==> config.mk <==
export PLATFORM = asap7
export DESIGN_NAME = mul_acc_seq
export DESIGN_NICKNAME = d
export VERILOG_FILES = /design/src/rtl/lau_pkg.sv /design/src/rtl/MulAddUns.sv /design/src/rtl/mul_acc_seq.sv
export SDC_FILE = /design/constraint.sdc
export NUM_CORES = 1
export LEC_CHECK = 0
export ABC_AREA = 0
export ABC_CLOCK_PERIOD_IN_PS = 834
export BUFFER_PORTS_ARGS = -buffer_cell BUFx4_ASAP7_75t_R
export CORE_MARGIN = 1
export CORE_UTILIZATION = 63
export CORNER = BC
export CTS_BUF_LIST = BUFx4_ASAP7_75t_R
export DETAILED_ROUTE_END_ITERATION = 6
export PLACE_DENSITY = 0.9
export SYNTH_ARGS = -nofsm -noshare
export SYNTH_HDL_FRONTEND = slang
export SYNTH_SLANG_ARGS = --single-unit
==> constraint.sdc <==
# times in ps, capacitances in fF
create_clock -name clk_i -period 834 [get_ports clk_i]
set_input_delay 166.8 -clock clk_i [delete_from_list [all_inputs] [get_ports clk_i]]
set_output_delay 166.8 -clock clk_i [all_outputs]
set_load 10 [all_outputs]
==> src/rtl/lau_pkg.sv <==
// lau_pkg: shared types for the LAU datapath.
//   speed_e      - implementation choice for arithmetic blocks (FAST: direct
//                  multiplier, SLOW: unrolled shift-add array).
//   macc_state_e - control state of the sequential multiply-accumulate front end.
package lau_pkg;

    typedef enum logic {
        FAST,
        SLOW
    } speed_e;

    typedef enum logic [1:0] {
        IDLE,  // current sequence empty, accumulator is zero
        ACC,   // partial sum held in accumulator
        DONE   // result registered, out_valid_o asserted
    } macc_state_e;

endpackage

==> src/rtl/MulAddUns.sv <==
// MulAddUns: unsigned combinational multiply-add, P_o = X_i * Y_i + A_i mod 2^widthA.
//   X_i  widthX  multiplier
//   Y_i  widthY  multiplicand
//   A_i  widthA  augend
//   P_o  widthA  result, wraps modulo 2^widthA
// The product alone always fits in widthA bits; only the final add can wrap.
module MulAddUns
    import lau_pkg::*;
#(
    parameter int unsigned widthX = 8,
    parameter int unsigned widthY = 8,
    parameter int unsigned widthA = 20,
    parameter speed_e      speed  = FAST
) (
    input  logic [widthX-1:0] X_i,
    input  logic [widthY-1:0] Y_i,
    input  logic [widthA-1:0] A_i,
    output logic [widthA-1:0] P_o
);

    logic [widthA-1:0] prod;

    if (speed == FAST) begin : g_fast
        assign prod = widthA'(X_i) * widthA'(Y_i);
    end else begin : g_slow
        // Shift-add array, one partial product per multiplier bit.
        always_comb begin
            prod = '0;
            for (int i = 0; i < int'(widthX); i++) begin
                if (X_i[i]) begin
                    prod = prod + (widthA'(Y_i) << i);
                end
            end
        end
    end

    assign P_o = prod + A_i;

endmodule

==> src/rtl/mul_acc_seq.sv <==
// mul_acc_seq: sequential multiply-accumulate front end for MulAddUns.
// Consumes (X, Y) beats grouped by last_i, accumulates X*Y, and on the last
// beat registers the dot product, beat count and wrap flag behind an output
// valid/ready handshake.
//   clk_i, rst_ni          clock, asynchronous active-low reset
//   in_valid_i/in_ready_o  operand beat handshake
//   X_i, Y_i, last_i       operands and end-of-sequence flag
//   out_valid_o/out_ready_i result handshake
//   P_o                    accumulated sum mod 2^widthA
//   count_o                beats in sequence, saturating
//   ovf_o                  at least one accumulator wrap occurred in sequence
module mul_acc_seq
    import lau_pkg::*;
#(
    parameter int unsigned widthX   = 8,
    parameter int unsigned widthY   = 8,
    parameter int unsigned widthA   = 20,
    parameter int unsigned widthCnt = 16,
    parameter speed_e      speed    = FAST
) (
    input  logic                clk_i,
    input  logic                rst_ni,
    input  logic                in_valid_i,
    output logic                in_ready_o,
    input  logic [widthX-1:0]   X_i,
    input  logic [widthY-1:0]   Y_i,
    input  logic                last_i,
    output logic                out_valid_o,
    input  logic                out_ready_i,
    output logic [widthA-1:0]   P_o,
    output logic [widthCnt-1:0] count_o,
    output logic                ovf_o
);

    if (widthX > widthY) begin : g_chk_xy
        $error("mul_acc_seq: widthX must not exceed widthY");
    end
    if (widthA < widthX + widthY) begin : g_chk_a
        $error("mul_acc_seq: widthA must hold the full product");
    end
    if (widthCnt < 1) begin : g_chk_cnt
        $error("mul_acc_seq: widthCnt must be at least 1");
    end

    macc_state_e         state_q, state_d;
    logic [widthA-1:0]   acc_q, acc_d;
    logic [widthCnt-1:0] cnt_q, cnt_d;
    logic                ovf_acc_q, ovf_acc_d;
    logic [widthA-1:0]   p_q, p_d;
    logic [widthCnt-1:0] count_q, count_d;
    logic                ovf_q, ovf_d;

    logic [widthA-1:0]   sum;
    logic [widthCnt-1:0] cnt_inc;
    logic                wrap;
    logic                in_fire;
    logic                out_valid;

    MulAddUns #(
        .widthX (widthX),
        .widthY (widthY),
        .widthA (widthA),
        .speed  (speed)
    ) u_mul_add (
        .X_i (X_i),
        .Y_i (Y_i),
        .A_i (acc_q),
        .P_o (sum)
    );

    // Product fits in widthA bits, so the add wrapped iff the sum fell below acc.
    assign wrap    = (sum < acc_q);
    assign cnt_inc = (cnt_q == '1) ? cnt_q : cnt_q + widthCnt'(1);

    assign out_valid = (state_q == DONE);
    // A pending result blocks new beats unless it is popped in the same cycle.
    assign in_ready_o = !out_valid || out_ready_i;
    assign in_fire    = in_valid_i && in_ready_o;

    always_comb begin
        state_d   = state_q;
        acc_d     = acc_q;
        cnt_d     = cnt_q;
        ovf_acc_d = ovf_acc_q;
        p_d       = p_q;
        count_d   = count_q;
        ovf_d     = ovf_q;

        if (in_fire) begin
            if (last_i) begin
                p_d       = sum;
                count_d   = cnt_inc;
                ovf_d     = ovf_acc_q | wrap;
                acc_d     = '0;
                cnt_d     = '0;
                ovf_acc_d = 1'b0;
                state_d   = DONE;
            end else begin
                acc_d     = sum;
                cnt_d     = cnt_inc;
                ovf_acc_d = ovf_acc_q | wrap;
                state_d   = ACC;
            end
        end else if (out_valid && out_ready_i) begin
            // Pop with no beat: accumulator was already cleared on the last beat.
            state_d = IDLE;
        end
    end

    always_ff @(posedge clk_i or negedge rst_ni) begin
        if (!rst_ni) begin
            state_q   <= IDLE;
            acc_q     <= '0;
            cnt_q     <= '0;
            ovf_acc_q <= 1'b0;
            p_q       <= '0;
            count_q   <= '0;
            ovf_q     <= 1'b0;
        end else begin
            state_q   <= state_d;
            acc_q     <= acc_d;
            cnt_q     <= cnt_d;
            ovf_acc_q <= ovf_acc_d;
            p_q       <= p_d;
            count_q   <= count_d;
            ovf_q     <= ovf_d;
        end
    end

    assign out_valid_o = out_valid;
    assign P_o         = p_q;
    assign count_o     = count_q;
    assign ovf_o       = ovf_q;

endmodule

# Word-level counts from Yosys, hierarchy flattened
# Cells that the tools add are included.
[op_classes]
multipliers = 1
bitwise = 1
n_reduce_logical = 6
n_mux = 7
shift = 0
div = 0
n_eq_ne = 2
addsub = 2
magnitude_cmp = 1
[op_table]
columns = ["cell", "n"]
rows = [
  ["2-to-1 mux 16 bit", 2],
  ["adder 16 x 20 -> 20 bit", 1],
  ["< comparator 20 bit", 1],
  ["2-to-1 mux 20 bit", 1],
  ["adder 16 x 1 -> 16 bit, second input constant", 1],
  ["equality test 16 bit, second input constant", 1],
  ["multiplier 8 x 8 -> 16 bit", 1],
  ["2-to-1 mux 2 bit", 3],
  ["equality test 2 bit, second input constant", 1],
  ["logical AND 1 bit", 2],
  ["AND reduction 2 bit", 1],
  ["nonzero test 2 bit", 1],
  ["zero test 1 bit", 1],
  ["logical OR 1 bit", 1],
  ["2-to-1 mux 1 bit", 1],
  ["OR 1 bit", 1],
]
[totals]
ram_bits = 0
n_memories = 0
in_bits = 21
latch_bits = 0
elab_cells = 27
rom_bits = 0
ff_bits = 76

# Logic depth before layout (Yosys ltp)
# Gate-level depths: netlist of run 1.
[logic_depth]
depth_word = 5
ltp_mapped = 21
mapped_depth_nobuf = 19

# Cells and area by module
# A second synthesis of run 1 with hierarchy kept.
[unflattened]
cells_unflattened = 820
hier_area_um2 = 103.810
[modules_own_cells]
columns = ["mod", "seq_area_each_um2", "n_inst", "cells_each", "area_each_um2"]
rows = [
  ["mul_acc_seq", 28.810, 1, 433, 60.390],
  ["MulAddUns", 0.000, 1, 387, 43.419],
]

# Least setup slack after synthesis of run 1
# No wires, ideal clock.
[synth_timing]
path_kind = "in2reg"
from = "input port Y_i[1]"
to = "register ovf_q, in the netlist ovf_o"
slack_ps = 158.1
arrival_time_ps = 670.2
path_stages = 18
path_buffers = 1
required_ps = 828.3
cell_sequence = "BUFx2 > NAND2x1 > FAx1 > FAx1 > NOR2x1 > FAx1 > FAx1 > INVx1 > AO21x1 > AOI211x1 > OAI21x1 > AO221x1 > AO22x1 > XOR2x2 > XNOR2x2 > OR5x1 > AO221x1 > AO221x2"
[synth_between]
elab_chain_cells = 4
[synth_lines]
columns = ["element", "line_no", "source"]
rows = [
  ["start: declaration", "mul_acc_seq.sv:26", "input logic [widthY-1:0] Y_i,"],
  ["multiplier 8 x 8 -> 16 bit", "MulAddUns.sv:24", "assign prod = widthA'(X_i) * widthA'(Y_i);"],
  ["adder 16 x 20 -> 20 bit", "MulAddUns.sv:37", "assign P_o = prod + A_i;"],
  ["< comparator 20 bit", "mul_acc_seq.sv:72", "assign wrap = (sum < acc_q);"],
  ["OR 1 bit", "mul_acc_seq.sv:93", "ovf_d = ovf_acc_q | wrap;"],
  ["end signal: assignment", "mul_acc_seq.sv:126", "ovf_q <= ovf_d;"],
  ["end: declaration", "mul_acc_seq.sv:51", "logic ovf_q, ovf_d;"],
]
# No other way between the ends.
# A chain may end at the register's enable or synchronous reset.

# Worst setup path in the final report of run 1
# Same ends and word-level chain as after synthesis.

==> results.json, run 1 <==
{
  "area_growth_pct": 10.40,
  "initial_core_util": 0.6468,
  "die_x_um": 14.69,
  "crit_type": "in -> reg",
  "cts.sinks": 76,
  "ctsHoldBuffers": 0,
  "worst_pin_slew_ps": 178.6,
  "clk_path_buf_depth": 2,
  "yosysTopAreaCell": "DFFASRHQNx1",
  "clk-insertion-delay-late_ps": 48,
  "dr_wl_m4_um": 194,
  "powerDensity_nw_per_um2": 12110,
  "synth_top_flop_cell": "DFFASRHQNx1",
  "rows": 46,
  "status": "completed",
  "via_count": 6848,
  "synth_cell_types": 45,
  "relSlewSlack": 0.4420,
  "setup_viol_count_final": 0,
  "rsz0062_at_grt": "no",
  "core_area_um2": 156.9,
  "dp_hpwl_mm": 1.367,
  "fmax_ghz": 1.354,
  "finalHoldViolCount": 0,
  "drc": 0,
  "nets": 955,
  "critPathArrivalTime_ps": 781,
  "ys_ff_latch": 76,
  "num-fill-cells": 796,
  "post-cts-setup-buffers": 0,
  "maxCapViolCount": 0,
  "cts_root_buf": "BUFx4",
  "worstRegToRegCells": 16,
  "portBuffers": 59,
  "layout_worst_path_cycle_share": 0.8853,
  "die_h_um": 14.69,
  "die_area_um2": 215.9,
  "cts_inserted_buffers": 9,
  "grt_pass1_wl_mm": 2.904,
  "post_cts_resized": 0,
  "stdcell_area_um2": 112.1,
  "cts_tree": "built",
  "synthTopCellsByArea": "DFFASRHQNx1, FAx1, XNOR2x2",
  "gp_congestion": 0.5500,
  "whs_path_depth": 1,
  "antenna_cells": 0,
  "io_pins": 60,
  "syn_area_per_cell_um2": 0.1301,
  "vias_per_cell": 6.945,
  "setup-tns-final_ps": 0,
  "finClkSkew_ps": 3.629,
  "drive_gt1_frac": 0.3333,
  "place_area_um2": 110.6,
  "post_drt_wl_per_cell_um": 1.729,
  "antenna_left": 0,
  "timing.hold.ws_ps": 38.56,
  "place_ws_ps": 47.76,
  "h-tree-depth": 3,
  "path_clk_slew_ps": 18,
  "synth_warnings": 1,
  "async_flop_share": 1.000,
  "synthCells": 780,
  "yosysSeqAreaShare": 0.2838,
  "grt_pass1_vias": 6254,
  "crit_fanout": 13,
  "synthTopCellsByCount": "INVx1, DFFASRHQNx1, AND2x2",
  "finalWirelength_mm": 1.705,
  "yosysMostFrequentCell": "INVx1",
  "final_max_slew_viol_count": 0,
  "endpoint_kind": "flop",
  "required_ps": 877,
  "worstSetupStartpointType": "primary input",
  "peakVddDrop_uv": 4361,
  "leakage_nw": 66.01,
  "synth_top_area_frac": 0.2838,
  "dr.first_iter.drc_count": 191,
  "first_pass_iters": 4,
  "synth.cell_area_um2": 101.5,
  "grt_usage": 0.1021,
  "layout_setup_ws_ps": 95.64,
  "grt_overflow": 0,
  "min_period_ps": 738.4,
  "grt_start_max_net_pins": 77,
  "wl_m2_um": 602,
  "hold_class": "reg -> reg",
  "finalPower_w": 0.001357,
  "wl_m3_um": 870
}
[report_power, final]
group | switching [W] | internal [W] | leakage, nW
combinational | 0.000562 | 0.000518 | 56.7
clock | 0.0000484 | 0.0000341 | 1.07
sequential | 0.0000326 | 0.000162 | 8.28
[path summary, 6_finish.rpt]
check                                       start                      to  slack (ps)
min in group asynchronous                  rst_ni  count_o[0]$_DFFE_PN0P_         134
max in group asynchronous                  rst_ni   acc_q[10]$_DFFE_PN0P_         651
setup reg to reg             acc_q[4]$_DFFE_PN0P_       ovf_o$_DFFE_PN0P_         195
hold reg to reg            count_o[2]$_DFFE_PN0P_  count_o[2]$_DFFE_PN0P_          39
setup / recovery                           Y_i[1]       ovf_o$_DFFE_PN0P_          96
hold / removal             count_o[2]$_DFFE_PN0P_  count_o[2]$_DFFE_PN0P_          39
[cells in the final DEF (no fill, tap or decap), types with 24 or more instances in the layout]
cell / synthesis / final
INVx1: 129 / 129
DFFASRHQNx1: 76 / 76
TIEHIx1: 1 / 76
BUFx4: 0 / 70
AND2x2: 58 / 58
NAND2x1: 56 / 56
AO21x1: 53 / 53
FAx1: 45 / 45
XNOR2x2: 44 / 44
OA21x2: 36 / 36
NOR2x1: 33 / 33
OR2x2: 24 / 24
[flip-flops by register name (all words and copies together) (netlist names)]
name and count:
P_o 20, acc_q 20, cnt_q 16, count_o 16, state_q 2, ovf_acc_q 1
ovf_o 1
[per-stage QoR]
step,util,std cells
floorplan,-,855
global placement,0.7047,970
detailed placement,0.7047,970
CTS,0.7140,986
global route,0.7140,986
finish,0.7140,986
[worst max-delay path, stage by stage]
cell and delay [ps]:
BUFx4 25, NAND2x1 17, FAx1 46, FAx1 79, NOR2x1 27, FAx1 129, FAx1 36, INVx1 19
AO21x1 24, AOI211x1 18, OAI21x1 13, AO221x1 22, AO22x1 19, XOR2x2 29, XNOR2x2 25, OR5x1 30
AO221x1 25, AO221x2 24
[layout make-up]
class / count / area, um^2 / area share
Multi-Input combinational cell: 537 / 64.02 / 0.5713
Clock inverter: 5 / 0.3499 / 0.003123
Tap cell: 92 / 2.683 / 0.02394
Tie cell: 76 / 3.324 / 0.02966
Sequential cell: 76 / 28.81 / 0.2571
Timing Repair Buffer: 60 / 6.109 / 0.05451
Inverter: 129 / 5.642 / 0.05035
Clock buffer: 11 / 1.123 / 0.01002
[layer usage]
layer  GRT usage  up-vias  share of wire
M4       0.01880       44           0.11
M2        0.2421     3803           0.35
M6             0        0              0
M5       0.02541        0          0.022
M3        0.2118      457           0.51
M1             -     2544              -
M7             0        -              0
[logic make-up after synthesis]
family | Yosys count | synth area share
adders and majority gates | 61 | 0.1112
buffers and inverters | 166 | 0.08503
DFF | 76 | 0.2838
and+or+nand+nor | 234 | 0.2093
xor gates and xnor gates | 73 | 0.1165
AOI/OAI and AO/OA | 169 | 0.1938
other | 1 | 0.0004309
Note: power is estimated with default switching activity, not from simulation.
==> run 2, diff against run 1 <==
GPL_TIMING_DRIVEN = 0   (was default)
==> results.json, run 2 (synthesis results as in run 1) <==
{
  "maxCapViolCount": 0,
  "vias_per_cell": 6.835,
  "clk_path_buf_depth": 2,
  "m3_usage": 0.2279,
  "layout_worst_path_cycle_share": 0.8313,
  "worst_pin_slew_ps": 143.2,
  "nets": 978,
  "grtUsagem2": 0.2498,
  "worstSetupStartpointType": "primary input",
  "busiest_layer": "M2",
  "h-tree-depth": 3,
  "drc": 0,
  "path_delay_family": "adder cells",
  "finalHoldViolCount": 0,
  "clk-insertion-delay-late_ps": 48,
  "grt_overflow": 0,
  "p_sw_frac": 0.4758,
  "dp_hpwl_mm": 1.479,
  "rsz0062_at_grt": "no",
  "critPathMostFrequentCell": "FAx1",
  "leakage_nw": 67.20,
  "num-fill-cells": 774,
  "core_area_um2": 156.9,
  "multi_input_area_um2": 64.02,
  "fmax_ghz": 1.442,
  "crit_type": "in -> reg",
  "status": "completed",
  "cts_tree": "built",
  "final_common_cell": "INVx1",
  "setup-tns-final_ps": 0,
  "rows": 46,
  "m4_usage": 0.02010,
  "relSlewSlack": 0.5526,
  "initial_core_util": 0.6468,
  "critPathArrivalTime_ps": 736,
  "cts_root_buf": "BUFx4",
  "post_cts_resized": 0,
  "timing.hold.ws_ps": 39.16,
  "rrSetupSlack_ps": 261,
  "powerDensity_nw_per_um2": 12020,
  "switching_power_w": 0.0006501,
  "post_drt_wl_per_cell_um": 1.780,
  "dr.first_iter.drc_count": 153,
  "cts.sinks": 76,
  "area_growth_pct": 11.99,
  "power_frac_comb": 0.798,
  "endpoint_kind": "flop",
  "peakVddDrop_uv": 4531,
  "io_pins": 60,
  "reg2reg_from": "acc_q[4]$_DFFE_PN0P_",
  "first_pass_iters": 4,
  "power_frac_clock": 0.062,
  "gp_congestion": 0.5581,
  "drive_gt1_frac": 0.3501,
  "min_period_ps": 693.3,
  "grt_pass1_vias": 6489,
  "crit_fanout": 10,
  "die_h_um": 14.69,
  "path_clk_slew_ps": 19,
  "ff_latch_area_um2": 28.81,
  "antenna_left": 0,
  "grt_usage": 0.1068,
  "crit_slowest_cell": "FAx1",
  "p_int_w": 0.0007160,
  "grt_start_max_net_pins": 77,
  "final_core_util": 0.7244,
  "antenna_cells": 0,
  "via_count": 6897,
  "path_cells": "BUFx4, BUFx2, NAND2x1, FAx1, FAx1, NOR2x1, FAx1, FAx1, INVx1, AO21x1, AOI211x1, OAI21x1, AO221x1, AO22x1, XOR2x2, XNOR2x2, OR5x1, AO221x1, AO221x2",
  "die_area_um2": 215.9,
  "ctsHoldBuffers": 0,
  "crit_start": "Y_i[1]",
  "portBuffers": 46,
  "finalWirelength_mm": 1.796,
  "hp-start": "acc_q[7]$_DFFE_PN0P_",
  "post-cts-setup-buffers": 0,
  "setup_viol_count_final": 0,
  "finClkSkew_ps": 3.313,
  "grt_pass1_wl_mm": 3.018,
  "die_x_um": 14.69,
  "slowest_delay_ps": 83,
  "cts_inserted_buffers": 9,
  "critical_path_buf_inv_count": 3,
  "seq_power_share": 0.140,
  "layout_common_cells": "INVx1, DFFASRHQNx1, TIEHIx1, AND2x2",
  "final_max_slew_viol_count": 0,
  "required_ps": 877,
  "hold_class": "reg -> reg"
}
[run 2: changes by cell type in the layout (fill, tap and decap cells not counted)]
cell,previous run,this run
BUFx2,0,33
BUFx4,70,56
BUFx6f,0,4
INVx5,0,2
BUFx3,1,0
INVx2,2,1
[run 2: per-layer routing]
metal	part of all wire	wire (um)
M2	0.34	618
M3	0.52	936
M4	0.11	205
M5	0.019	35
M6	0	0
M7	0	0
[run 2: power groups by stage]
stage          sequential (W)  combinational [W]  clock [W]
2_1_floorplan        0.000190           0.000976          0
3_3_place_gp         0.000194            0.00108          0
3_5_place_dp         0.000194            0.00109          0
4_1_cts              0.000191            0.00109  0.0000845
5_1_grt              0.000193            0.00113  0.0000890
6_report             0.000191            0.00109  0.0000850
[run 2: cell type report]
class | count | area share
Buffer | 37 | 0.02629
Clock buffer | 10 | 0.008978
Clock inverter | 6 | 0.004361
Inverter | 129 | 0.04963
Multi-Input combinational cell | 537 | 0.5632
Sequential cell | 76 | 0.2534
Tap cell | 92 | 0.02360
Tie cell | 76 | 0.02924
Timing Repair Buffer | 46 | 0.04130
[run 2: worst paths after layout]
| path | end | depth (start not counted) |
|---|---|---|
| worst max-delay path | ovf_o$_DFFE_PN0P_ | 19 |
| worst min-delay path | acc_q[7]$_DFFE_PN0P_ | 1 |
| worst max register to register | ovf_o$_DFFE_PN0P_ | 16 |
| worst min register to register | acc_q[7]$_DFFE_PN0P_ | 1 |
| max in group asynchronous | acc_q[10]$_DFFE_PN0P_ | 1 |
| min in group asynchronous | count_o[6]$_DFFE_PN0P_ | 1 |
[run 2: through the flow]
| stage | instances | instance area [um^2] | worst slack, ps | total power, W |
|---|---|---|---|---|
| final | 1009 | 113.7 | 140.7 | 0.001366 |
| after global routing | 1009 | 113.7 | 117.6 | 0.001417 |
| after CTS | 1009 | 113.7 | 139.5 | 0.001366 |
| after detailed placement | 993 | 112.2 | 91.63 | 0.001283 |
| after global placement | 993 | 112.2 | 101.9 | 0.001270 |
| after floorplan | 855 | 104.8 | 158.1 | 0.001166 |
==> run 3, diff against run 2 <==
ABC_AREA = 1   (was 0)
ABC_CLOCK_PERIOD_IN_PS = 630   (was 834)
CORE_UTILIZATION = 57   (was 63)
PLACE_DENSITY = 0.86   (was 0.9)
clock period = 630 ps   (was 834 ps; I/O delays follow)
==> results.json, run 3 <==
{
  "post_drt_wl_per_cell_um": 1.631,
  "ys_ff_latch": 76,
  "worstSetupStartpointType": "primary input",
  "synth_cell_types": 40,
  "relSlewSlack": 0.5453,
  "ctsHoldBuffers": 0,
  "vias_per_cell": 6.395,
  "synthCells": 804,
  "syn_area_per_cell_um2": 0.1263,
  "place_area_um2": 112.3,
  "async_flop_share": 1.000,
  "path_clk_slew_ps": 17,
  "antenna_cells": 0,
  "setup-tns-final_ps": 0,
  "synthTopCellsByArea": "DFFASRHQNx1, FAx1, XOR2x2",
  "path_cells": "BUFx2, NAND2x1, FAx1, FAx1, AOI21x1, FAx1, FAx1, INVx1, AO221x1, OAI21x1, AOI21x1, OA21x2, OAI21x1, XOR2x2, AND2x2, NOR2x1, OAI21x1, NOR2x1, OAI21x1, AOI21x1, AOI21x1",
  "clk-insertion-delay-late_ps": 48,
  "clk_path_buf_depth": 2,
  "fmax_ghz": 1.675,
  "finalPower_w": 0.001778,
  "rrSetupSlack_ps": 91,
  "yosysMostFrequentCell": "INVx1",
  "gp_congestion": 0.5735,
  "die_x_um": 15.34,
  "grt_overflow": 0,
  "h-tree-depth": 3,
  "die_area_um2": 235.4,
  "core_area_um2": 175.7,
  "antenna_left": 0,
  "grt_usage": 0.09429,
  "yosys.area_share.simple": 0.2203,
  "placed_cells": 1023,
  "leakage_nw": 66.32,
  "crit_slowest_cell": "FAx1",
  "rsz0062_at_grt": "no",
  "cts_root_buf": "BUFx4",
  "io_pins": 60,
  "cts_inserted_buffers": 9,
  "path_delay_family": "adder cells",
  "endpoint_kind": "flop",
  "synthTopCellsByCount": "INVx1, DFFASRHQNx1, NOR2x1",
  "finClkSkew_ps": 3.665,
  "die_h_um": 15.34,
  "via_count": 6638,
  "worst_pin_slew_ps": 145.5,
  "post_cts_resized": 0,
  "yosysSeqAreaShare": 0.2838,
  "first_pass_iters": 4,
  "grt_pass1_vias": 6368,
  "dr.first_iter.drc_count": 136,
  "timing.hold.ws_ps": 39.53,
  "grt_pass1_wl_mm": 2.925,
  "synth-xor-area-share": 0.1034,
  "rows": 49,
  "synth_top_area_frac": 0.2838,
  "min_period_ps": 597.1,
  "hold_class": "reg -> reg",
  "initial_core_util": 0.5776,
  "area_growth_pct": 12.02,
  "final_max_slew_viol_count": 0,
  "peakVddDrop_uv": 4941,
  "required_ps": 663,
  "layout_worst_path_cycle_share": 0.9478,
  "nets": 1002,
  "slowest_delay_ps": 86,
  "synth_fa_ha_area_frac": 0.09695,
  "grt_start_max_net_pins": 77,
  "cts_tree": "built",
  "synth_top_flop_cell": "DFFASRHQNx1",
  "cts.sinks": 76,
  "critical_path_buf_inv_count": 2,
  "synth.cell_area_um2": 101.5,
  "crit_fanout": 9,
  "finalWirelength_mm": 1.693,
  "finalHoldViolCount": 0,
  "layout_common_cells": "INVx1, DFFASRHQNx1, TIEHIx1, NOR2x1, AND2x2",
  "status": "completed",
  "drc": 0,
  "portBuffers": 46,
  "dp_hpwl_mm": 1.435,
  "drive_gt1_frac": 0.2606,
  "critPathArrivalTime_ps": 630,
  "synth_compound_area_frac": 0.1928,
  "num-fill-cells": 909,
  "crit_type": "in -> reg",
  "synth_comb_area_leader": "simple AND/OR/NAND/NOR gates",
  "final_common_cell": "INVx1",
  "maxCapViolCount": 0,
  "synth_warnings": 1,
  "stdcell_area_um2": 113.7,
  "setup_viol_count_final": 0,
  "yosysTopAreaCell": "DFFASRHQNx1",
  "post-cts-setup-buffers": 0,
  "powerDensity_nw_per_um2": 15640,
  "stdcell_count": 1038
}
run 3: cell count changes in the layout (fill, tap and decap cells not counted), moves of 11 or more:
cell / change
INVx1: +38
XNOR2x2: -38
NOR2x1: +36
XOR2x2: +33
OA21x2: -32
AOI21x1: +30
OR2x2: -23
OR3x1: -20
OAI21x1: +19
BUFx2: -15
MAJx2: -11
run 3: cell families after synthesis:
group,count (synthesis)
other,1
buffers and inverters,200
adder cells (fa/ha/maj),50
AO/OA/AOI/OAI,175
XOR/XNOR,65
flip-flops,76
AND/OR/NAND/NOR,237
run 3: worst register-to-register path, delay by kind of cell (launching register included):
kind,cells,stage delay [ps]
simple gates,3,37
flops,1,57
compound gates,10,154
fa+ha+maj,4,235
xor+xnor,1,28
buf+inv,1,15
run 3: per-layer routing:
metal | track usage | vias up | wire length [um]
M1 | - | 2579 | -
M2 | 0.2243 | 3673 | 621
M3 | 0.1981 | 351 | 891
M4 | 0.02011 | 35 | 149
M5 | 0.01630 | 0 | 31
M6 | 0 | 0 | 0
M7 | 0 | - | 0
run 3: through the flow:
step	util	setup slack (ps)
finish	0.6470	32.89
detailed placement	0.6392	-19.14
global route	0.6470	12.87
floorplan	-	17.01
global placement	0.6392	-15.88
CTS	0.6470	29.36
run 3: area by class of cell:
class	count	area [um^2]	share of cell area
Multi-Input combinational cell	527	62.27	0.5476
Sequential cell	76	28.81	0.2534
Inverter	171	7.582	0.06668
Timing Repair Buffer	46	4.695	0.04129
Tie cell	76	3.324	0.02923
Tap cell	98	2.858	0.02513
Buffer	29	2.799	0.02462
Clock buffer	10	1.021	0.008976
Clock inverter	5	0.3499	0.003077
run 3: power breakdown:
part	switching [W]	total [W]	leakage, nW	internal, W
Clock	0.0000640	0.000105	0.989	0.0000415
Combinational	0.000823	0.00144	57.3	0.000619
Sequential	0.0000389	0.000231	8.05	0.000193
run 3: path summary, 6_finish.rpt:
kind	to	cells after the start	startpoint
worst max-delay path	ovf_o$_DFFE_PN0P_	21	X_i[3]
worst min-delay path	cnt_q[2]$_DFFE_PN0P_	1	cnt_q[2]$_DFFE_PN0P_
worst max register to register	ovf_o$_DFFE_PN0P_	19	acc_q[4]$_DFFE_PN0P_
worst min register to register	cnt_q[2]$_DFFE_PN0P_	1	cnt_q[2]$_DFFE_PN0P_
max in group asynchronous	P_o[6]$_DFFE_PN0P_	1	rst_ni
min in group asynchronous	P_o[17]$_DFFE_PN0P_	1	rst_ni
